[src/rtl/au_pkg.sv]
// Shared types and helpers for the round-robin arbiter.
// Helpers work on fixed maximum-size vectors so one package serves every WIDTH
// up to AuMaxWidth; callers zero-extend their operands and slice the result.
package au_pkg;

  localparam int unsigned ARCH_MASKED = 0;
  localparam int unsigned ARCH_DOUBLE = 1;

  localparam int unsigned AuMaxWidth = 6;
  localparam int unsigned AuMaxN     = 1 << AuMaxWidth;

  typedef logic [AuMaxN-1:0]     au_vec_t;
  typedef logic [AuMaxWidth-1:0] au_idx_t;

  typedef struct packed {
    logic    found;
    au_idx_t idx;
  } au_pick_t;

  // One-hot decode of a binary index.
  function automatic au_vec_t onehot(input au_idx_t idx);
    au_vec_t v;
    v      = '0;
    v[idx] = 1'b1;
    return v;
  endfunction

  // Masked-request pick with unmasked fallback: lowest set bit at or above ptr,
  // otherwise lowest set bit overall. Only the low 2**idx_w request bits count.
  function automatic au_pick_t rr_pick(input au_vec_t req, input au_idx_t ptr,
                                       input au_idx_t idx_w);
    au_pick_t    masked;
    au_pick_t    any;
    int unsigned n;
    masked = '0;
    any    = '0;
    n      = 32'd1 << idx_w;
    for (int unsigned i = 0; i < AuMaxN; i++) begin
      if (i < n && req[i]) begin
        if (!any.found) begin
          any.found = 1'b1;
          any.idx   = au_idx_t'(i);
        end
        if (!masked.found && i >= 32'(ptr)) begin
          masked.found = 1'b1;
          masked.idx   = au_idx_t'(i);
        end
      end
    end
    return masked.found ? masked : any;
  endfunction

endpackage

[src/rtl/au_rr_pick.sv]
// Combinational round-robin pick: first requester at or after ptr, wrapping.
// ARCH selects masked+fallback (ARCH_MASKED) or double-width rotate (ARCH_DOUBLE);
// both produce identical results.
module au_rr_pick
  import au_pkg::*;
#(
  parameter int unsigned WIDTH = 3,
  parameter int unsigned ARCH  = ARCH_MASKED
) (
  input  logic [2**WIDTH-1:0] req_i,
  input  logic [WIDTH-1:0]    ptr_i,
  output logic [WIDTH-1:0]    win_o,
  output logic                found_o
);

  localparam int unsigned N = 2**WIDTH;

  if (ARCH == ARCH_DOUBLE) begin : g_double
    logic [2*N-1:0] dbl;
    logic [N-1:0]   rot;

    // Rotate req so ptr lands at bit 0, then find-first and rotate the index back.
    always_comb begin
      dbl     = {req_i, req_i} >> ptr_i;
      rot     = dbl[N-1:0];
      found_o = 1'b0;
      win_o   = '0;
      for (int unsigned k = 0; k < N; k++) begin
        if (!found_o && rot[k]) begin
          found_o = 1'b1;
          win_o   = ptr_i + WIDTH'(k);
        end
      end
    end

    logic unused_dbl;
    assign unused_dbl = ^dbl[2*N-1:N];
  end else begin : g_masked
    au_pick_t pick;

    // Masked search with fallback lives in the package so it can be shared.
    always_comb begin
      pick    = rr_pick(au_vec_t'(req_i), au_idx_t'(ptr_i), au_idx_t'(WIDTH));
      win_o   = pick.idx[WIDTH-1:0];
      found_o = pick.found;
    end

    logic unused_pick;
    assign unused_pick = ^pick;
  end

endmodule

[src/rtl/au_rr_arbiter.sv]
// Round-robin arbiter over 2**WIDTH requesters with a registered binary grant
// and valid/ready output handshake. The priority pointer advances past each winner.
// Optional: define AU_RR_ARBITER_ONEHOT_EN to add a registered one-hot out_grant.
module au_rr_arbiter
  import au_pkg::*;
#(
  parameter int unsigned WIDTH = 3,
  parameter int unsigned ARCH  = ARCH_MASKED
) (
  input  logic                clk,
  input  logic                rst_n,
  input  logic [2**WIDTH-1:0] req,
  output logic [2**WIDTH-1:0] req_ack,
  output logic                out_valid,
  input  logic                out_ready,
`ifdef AU_RR_ARBITER_ONEHOT_EN
  output logic [2**WIDTH-1:0] out_grant,
`endif
  output logic [WIDTH-1:0]    out_idx
);

  localparam int unsigned N = 2**WIDTH;

  logic [WIDTH-1:0] ptr_q, ptr_d;
  logic [WIDTH-1:0] idx_q, idx_d;
  logic             valid_q, valid_d;
  logic [WIDTH-1:0] win;
  logic             found;
  logic             load;
  au_vec_t          win_oh;

  au_rr_pick #(
    .WIDTH (WIDTH),
    .ARCH  (ARCH)
  ) u_pick (
    .req_i   (req),
    .ptr_i   (ptr_q),
    .win_o   (win),
    .found_o (found)
  );

  // Next-state and capture strobe; req is ignored while the output is stalled.
  always_comb begin
    load    = !valid_q || out_ready;
    win_oh  = onehot(au_idx_t'(win));
    ptr_d   = ptr_q;
    idx_d   = idx_q;
    valid_d = valid_q;
    req_ack = '0;
    if (load) begin
      if (found) begin
        idx_d   = win;
        valid_d = 1'b1;
        ptr_d   = win + WIDTH'(1);
        // Gated by rst_n so no requester sees an ack while state is held in reset.
        req_ack = rst_n ? win_oh[N-1:0] : '0;
      end else begin
        valid_d = 1'b0;
      end
    end
  end

  // Grant and pointer registers.
  always_ff @(posedge clk or negedge rst_n) begin
    if (!rst_n) begin
      ptr_q   <= '0;
      idx_q   <= '0;
      valid_q <= 1'b0;
    end else begin
      ptr_q   <= ptr_d;
      idx_q   <= idx_d;
      valid_q <= valid_d;
    end
  end

  assign out_valid = valid_q;
  assign out_idx   = idx_q;

`ifdef AU_RR_ARBITER_ONEHOT_EN
  logic [N-1:0] grant_q, grant_d;

  // One-hot copy of the grant; zero whenever no grant is held.
  always_comb begin
    grant_d = grant_q;
    if (load) begin
      grant_d = found ? win_oh[N-1:0] : '0;
    end
  end

  // One-hot grant register.
  always_ff @(posedge clk or negedge rst_n) begin
    if (!rst_n) begin
      grant_q <= '0;
    end else begin
      grant_q <= grant_d;
    end
  end

  assign out_grant = grant_q;
`endif

  logic unused_oh;
  assign unused_oh = ^win_oh;

endmodule

[config.mk]
export PLATFORM = ihp-sg13g2
export DESIGN_NAME = au_rr_arbiter
export DESIGN_NICKNAME = d
export VERILOG_FILES = /design/src/rtl/au_pkg.sv /design/src/rtl/au_rr_pick.sv /design/src/rtl/au_rr_arbiter.sv
export SDC_FILE = /design/constraint.sdc
export NUM_CORES = 1
export LEC_CHECK = 0
export ABC_AREA = 1
export BUFFER_PORTS_ARGS = -buffer_cell sg13g2_buf_4
export CAP_MARGIN = 20
export CORE_MARGIN = 20
export CORE_UTILIZATION = 25
export CTS_BUF_LIST = sg13g2_buf_4
export CTS_CLUSTER_DIAMETER = 200
export DETAILED_ROUTE_END_ITERATION = 10
export SYNTH_ARGS = -nofsm -noshare
export SYNTH_HDL_FRONTEND = slang
export SYNTH_SLANG_ARGS = --single-unit
[constraint.sdc]
create_clock -name clk -period 2.4 [get_ports clk]
set_input_delay 0.12 -clock clk [delete_from_list [all_inputs] [get_ports clk]]
set_output_delay 0.12 -clock clk [all_outputs]
set_load 0.02 [all_outputs]
==> results of run 1 <==
synthesized netlist by cell type:
cell,count,area (sq um)
inv_1,20,109
nand2_1,18,131
nor2_1,14,102
nand2_2,13,142
nand3_1,12,109
a21oi_1,9,81.6
dfrbpq_1,7,343
o21ai_1,6,54.4
inv_2,3,21.8
nor2b_1,2,18.1
nor3_1,2,18.1
a21o_1,1,12.7
a21oi_2,1,14.5
and3_1,1,12.7
inv_4,1,10.9
nand2b_1,1,9.07
nand4_1,1,10.9
nor2_2,1,10.9
nor2b_2,1,12.7
nor3_2,1,16.3
xnor2_1,1,14.5
cells in the final DEF (no fill, tap or decap):
| cell | instances |
|---|---|
| a21oi_1 | 9 |
| and3_1 | 1 |
| o21ai_1 | 6 |
| nand4_1 | 1 |
| nand2_2 | 13 |
| dfrbpq_1 | 7 |
| nor2_2 | 1 |
| nor2_1 | 14 |
| inv_1 | 21 |
| inv_4 | 1 |
| nand3_1 | 12 |
| a21o_1 | 1 |
| a21oi_2 | 1 |
| nand2_1 | 18 |
| nand2b_1 | 1 |
| xnor2_1 | 1 |
| buf_4 | 25 |
| nor3_1 | 2 |
| nor3_2 | 1 |
| nor2b_1 | 2 |
| inv_2 | 3 |
| nor2b_2 | 1 |
per-layer routing:
layer / global-route usage, % / routed length (microns)
Metal2: 8.54 / 1460
Metal5: 0 / 0
Metal4: 0 / 49
Metal3: 4.78 / 1150
how the worst max path moves through the flow:
stage               slack, ns    endpoint  cells past startpoint  startpoint
floorplan                1.13  req_ack[1]                     13    ptr_q[0]
global placement         0.95  req_ack[0]                     14    ptr_q[0]
detailed placement       0.91  req_ack[0]                     14    ptr_q[0]
finish                   0.73  req_ack[0]                     12    ptr_q[2]
CTS                      0.73  req_ack[0]                     14    ptr_q[0]
global route             0.55  req_ack[0]                     12    ptr_q[2]
logic make-up (layout without fill, tap and decap cells):
kind of cell | Yosys count | in the layout | share of synthesized area (%)
buffers and inverters | 24 | 50 | 11.3
XOR/XNOR | 1 | 1 | 1.16
AND/OR/NAND/NOR | 67 | 67 | 47.2
flip-flops | 7 | 7 | 27.4
AO/OA/AOI/OAI | 17 | 17 | 13.0
sequential cells by signal (all words and copies together), names as in the netlist:
signal and flops:
out_idx 3, out_valid 1, ptr_q 3
worst reg2reg max path, delay by kind of cell (launching register included):
kind / cells / stage delay [ns]
and+or+nand+nor: 12 / 0.94
DFF: 1 / 0.22
buffers and inverters: 2 / 0.11
per-stage QoR:
| stage | setup WS (ns) | area (sq um) | util, % | power (mW) | std cells |
|---|---|---|---|---|---|
| floorplan | 1.13 | 1250 | - | 0.476 | 116 |
| global placement | 0.947 | 1570 | 32.8 | 0.578 | 138 |
| detailed placement | 0.913 | 1570 | 32.8 | 0.581 | 138 |
| CTS | 0.726 | 1620 | 33.8 | 0.659 | 142 |
| finish | 0.730 | 1620 | 33.8 | 0.653 | 142 |
| global route | 0.553 | 1620 | 33.8 | 0.705 | 142 |
cell type report:
type                       count  area share, %
clock buffer                   3           2.68
sequential                     7           21.1
timing repair buffer          22           19.7
multi-input combinational     85           47.4
clock inverter                 1          0.336
inverter                      24           8.72
report_power, final:
part	switching (mW)	internal, mW	total [mW]
Sequential	0.0284	0.221	0.249
Clock	0.0273	0.0468	0.0744
Combinational	0.196	0.133	0.329
Total	0.252	0.401	0.653
==> summary.md, run 1 <==
| Metric | Value |
|---|---|
| Total clock sinks | `7` |
| Final hold viol count | `0` |
| Die height | `111 microns` |
| First drt pass iteration count | `4` |
| GP Congestion | `0.511` |
| Antenna violations before repair | `0` |
| Setup violators final | `0` |
| RSZ-0062 raised after global routing | `false` |
| Post-CTS resize count | `0` |
| Period utilisation layout | `69.6%` |
| Cells on worst reg2reg path | `14` |
| Hold Crit Endpoint | `out_valid` |
| Minimum hold slack | `approximately 0.13 ns` |
| Vias in the first global route | `786` |
| Die area | `0.0123 sq mm` |
| Clock Skew | `0.000281 ns` |
| FMAX | `about 0.6 GHz` |
| Global-route wire length before repair | `~4400 microns` |
| Port Buf Inserts | `22` |
| Post-Synthesis Cells | `approximately 120` |
| Outcome | `finished, final reports clean` |
| Min-Delay Startpoint | `out_ready` |
| P&R area growth vs syn | `29.4%` |
| TritonCTS Buffers | `3` |
| Fillers | `350` |
| Core ar. | `a little under 0.005 sq mm` |
| Vias post-DR | `774` |
| CP Capture Type | `primary output` |
| Root Buffer | `buf_4` |
| Worst path buffer plus inverter count | `3` |
| Max-Cap Viols | `0` |
| Max-slew headroom | `90.2%` |
| Worst-skew pair later-pin latency | `0.16 ns` |
| DRC viols | `0` |
| Die Width | `111 microns` |
| Initial DRC count | `43` |
| Mapped Area | `0.00125 sq mm` |
| Syn. warnings | `1` |
| Drt via density | `~5.5` |
| Largest stage delay, worst path | `0.22 ns` |
| Pwr/cell area | `402 mW/mm^2` |
| CTS max path bufs | `2` |
| TNS Setup | `0 ns` |
| N_diodes | `0` |
| Initial Util | `26.1%` |
| Clk slew on worst S/H paths | `0.03 ns` |
| CP Cell Sequence | `inv_1 -> nand3_1 -> nand3_1 -> nand3_1 -> nand3_1 -> nand3_1 -> nand3_1 -> nand2_2 -> nor2_1 -> inv_2 -> nor3_2 -> buf_4` |
| Yosys reg bits | `7` |
| Routed wire length | `2660 microns` |
| Slew Viols, Final | `0` |
| GRT Resource Usage Total | `3.20%` |
| Fin crit period | `1.67 ns` |
| Share of post-route cells with drive strength above 1 | `32.4%` |
| Crit start category | `flop` |
| Cell family with most CP delay | `simple AND/OR/NAND/NOR gates` |
| Worst slew pin tran | `0.246 ns` |
| Hold depth | `2` |
| Tap cells | `0` |
| Largest net degree at the start of global routing | `9` |
| Multi-input logic area | `769 sq um` |
| Mean Syn Cell Area | `10.8 sq um` |
| FF/Latch Area | `~340 sq um` |
| VDD IR max | `5.28 mV` |
| Post-DRT Antenna Nets | `0` |
| CTS tree | `done` |
| Syn nets | `127` |
| FF-to-FF Start | `ptr_q[2]` |
| Hold buffers post-CTS | `0` |
| Slowest-stage cell, CP | `dfrbpq_1` |
| Max-fanout violation count | `0` |
| H-tree Lvls | `1` |
| Most used cell, CP | `nand3_1` |
| CP arrival | `between 1.5 and 2 ns` |
| Final net count | `154` |
| Worst reg2reg setup slack | `just over 1 ns` |
| Worst hold path type | `input port to flop` |
| Critical path required time | `2.28 ns` |
| DR WL/cell | `between 15 and 20 microns` |
| Setup bufs post-CTS | `0` |
| Leakage | `204 nW` |
| Detailed Place HPWL | `2310 microns` |
| Reg2reg end | `ptr_q[2]` |
| CP Max Fanout | `6` |
| Yosys cell types | `21` |
| Site row count | `18` |
| Sequential-to-total area share from yosys stat | `27.4%` |
| Io pins | `23` |
| Worst Setup Path Type | `flop to primary output` |
| GR Overflow Total | `0` |
Note: power is estimated with default switching activity, not from simulation.
==> run 2, diff against run 1 <==
clock period = 1.37 ns   (was 2.4 ns; I/O delays follow)
==> run 2 against run 1 <==
Against the previous run: the flow now finishes with violations (negative setup slack); die area unchanged; combinational power increased to 2.6 times the previous value; first-iteration DRC count grew 77%; final cell count grew 23%; sequential share of layout area is 3.7 points lower; final area is 22% higher; utilization up 7.5 points; setup slack lost 0.95 ns; clock-buffer cell count stayed put; critical path type unchanged; non-clock buffer count up 32.
==> summary.md, run 2 (same netlist as run 1, synthesis figures left out) <==
| Metric | Value |
|---|---|
| Outcome | `finished with violations` |
| Failing checks | `negative setup slack` |
| Period utilisation layout | `116%` |
| Antenna violations before repair | `0` |
| Share of post-route cells with drive strength above 1 | `41.4%` |
| N_diodes | `0` |
| First drt pass iteration count | `4` |
| Detailed Place HPWL | `2580 microns` |
| Total clock sinks | `7` |
| H-tree Lvls | `1` |
| GRT Resource Usage Total | `just over 4%` |
| GR Overflow Total | `0` |
| Routed wire length | `between 3000 and 4000 microns` |
| Io pins | `23` |
| CP Capture Type | `primary output` |
| Worst path buffer plus inverter count | `2` |
| Core ar. | `just under 0.005 sq mm` |
| Port Buf Inserts | `22` |
| Slowest-stage cell, CP | `dfrbpq_2` |
| Worst slew pin tran | `0.289 ns` |
| VDD IR max | `6.94 mV` |
| Vias in the first global route | `approximately 930` |
| Clk slew on worst S/H paths | `0.03 ns` |
| CP arrival | `1.52 ns` |
| Clock Skew | `between 0.003 and 0.004 ns` |
| Worst-skew pair later-pin latency | `0.16 ns` |
| Worst Setup Path Type | `flop to primary output` |
| Design area | `0.00198 sq mm` |
| FMAX | `0.630 GHz` |
| Cells on worst reg2reg path | `16` |
| Site row count | `18` |
| Root Buffer | `buf_4` |
| Most common cell after layout, fill and taps aside | `buf_1` |
| Final hold viol count | `0` |
| Max-Cap Viols | `0` |
| Crit start category | `flop` |
| Drt via density | `5.39` |
| Vias post-DR | `937` |
| Final net count | `186` |
| Commonest cells after routing, fill and taps aside | `buf_1 (26), buf_4 (21), inv_1 (20)` |
| Worst hold path type | `input port to flop` |
| Leakage | `188 nW` |
| CP Cell Sequence | `inv_4 -> nand2_2 -> nand2_2 -> nand3_1 -> nand3_1 -> nand3_1 -> nand3_1 -> nand3_1 -> nand3_1 -> nand2_2 -> a21oi_2 -> nand2_2 -> nor3_2 -> buf_4` |
| Fin crit period | `about 1.6 ns` |
| Pwr/cell area | `719 mW/mm^2` |
| RSZ-0062 raised after global routing | `true` |
| Final Util | `41.3%` |
| P&R area growth vs syn | `58.0%` |
| DRC viols | `0` |
| Worst reg2reg setup slack | `-0.06 ns` |
| Max-slew headroom | `88.5%` |
| Initial DRC count | `between 70 and 80` |
| Wl on Metal2 | `2020 microns` |
| Most used cell, CP | `nand3_1` |
| CP Max Fanout | `4` |
| Tap cells | `0` |
| Placed Area | `0.00164 sq mm` |
| Final WS setup | `-0.218 ns` |
| TritonCTS Buffers | `3` |
| Die Width | `roughly 110 microns` |
| CTS tree | `done` |
| CTS max path bufs | `2` |
| DR WL/cell | `20.3 microns` |
| Largest net degree at the start of global routing | `9` |
| Die area | `0.0123 sq mm` |
| Cell family with most CP delay | `simple AND/OR/NAND/NOR gates` |
| Global-route wire length before repair | `5620 microns` |
| Setup violators final | `11` |
| Initial Util | `26.1%` |
| Max-fanout violation count | `0` |
| Post-DRT Antenna Nets | `0` |
| WL Metal4 | `163 microns` |
| GP Congestion | `0.511` |
| Die height | `111 microns` |
| Critical path depth | `14` |
| Hold depth | `2` |
| Critical path required time | `1.30 ns` |
| Metal3 wire length | `1340 microns` |
| Largest stage delay, worst path | `about 0.2 ns` |
| Slew Viols, Final | `0` |
==> run 2: layout make-up <==
cell class              count  area, sq um
clock buffers               3         43.5
clock inverters             1         5.44
fillers                   319         2820
inverters                  24          143
multi-input cells          85          844
flip-flops and latches      7          347
repair buffers             54          599
==> run 2: timing repair <==
action | CTS | global route
gates resized for setup | 13 | 17
hold endpoints to repair | 0 | 0
hold buffers | 0 | 0
pin swaps | 7 | 11
setup buffers | 22 | 9
endpoints found under the setup margin | 8 | 14
==> run 2: power breakdown <==
group	switching [mW]	internal [mW]	total (mW)
sequential	0.0428	0.392	0.435
clock	0.0510	0.0821	0.133
combinational	0.470	0.387	0.857
total	0.564	0.861	1.43
==> run 2: final timing paths <==
path                       startpoint          to
min reg2reg                out_idx[0]  out_idx[0]
max                          ptr_q[0]  req_ack[0]
min                         out_ready   out_valid
max reg2reg                  ptr_q[0]    ptr_q[2]
max in group asynchronous       rst_n   out_valid
min in group asynchronous       rst_n  out_idx[1]
==> run 2: layer usage <==
layer | up-vias | share of wire, % | global-route usage [%]
Metal1 | 484 | - | -
Metal3 | 35 | 38 | 5.51
Metal4 | 0 | 4.6 | 0.0395
Metal5 | - | 0 | 0
Metal2 | 418 | 57 | 11.5
==> run 2: metrics by stage <==
stage	TNS (ns)	hold slack (ns)	cells	worst slack [ns]	power, mW
final	-1.57	0.0800	174	-0.218	1.43
after detailed placement	-0.0628	0.249	147	-0.0255	1.07
after floorplan	0	0.142	116	0.147	0.833
after global placement	0	0.229	147	0.0385	1.06
after global routing	-3.10	0.0759	174	-0.347	1.54
after CTS	-1.29	0.0794	173	-0.165	1.34
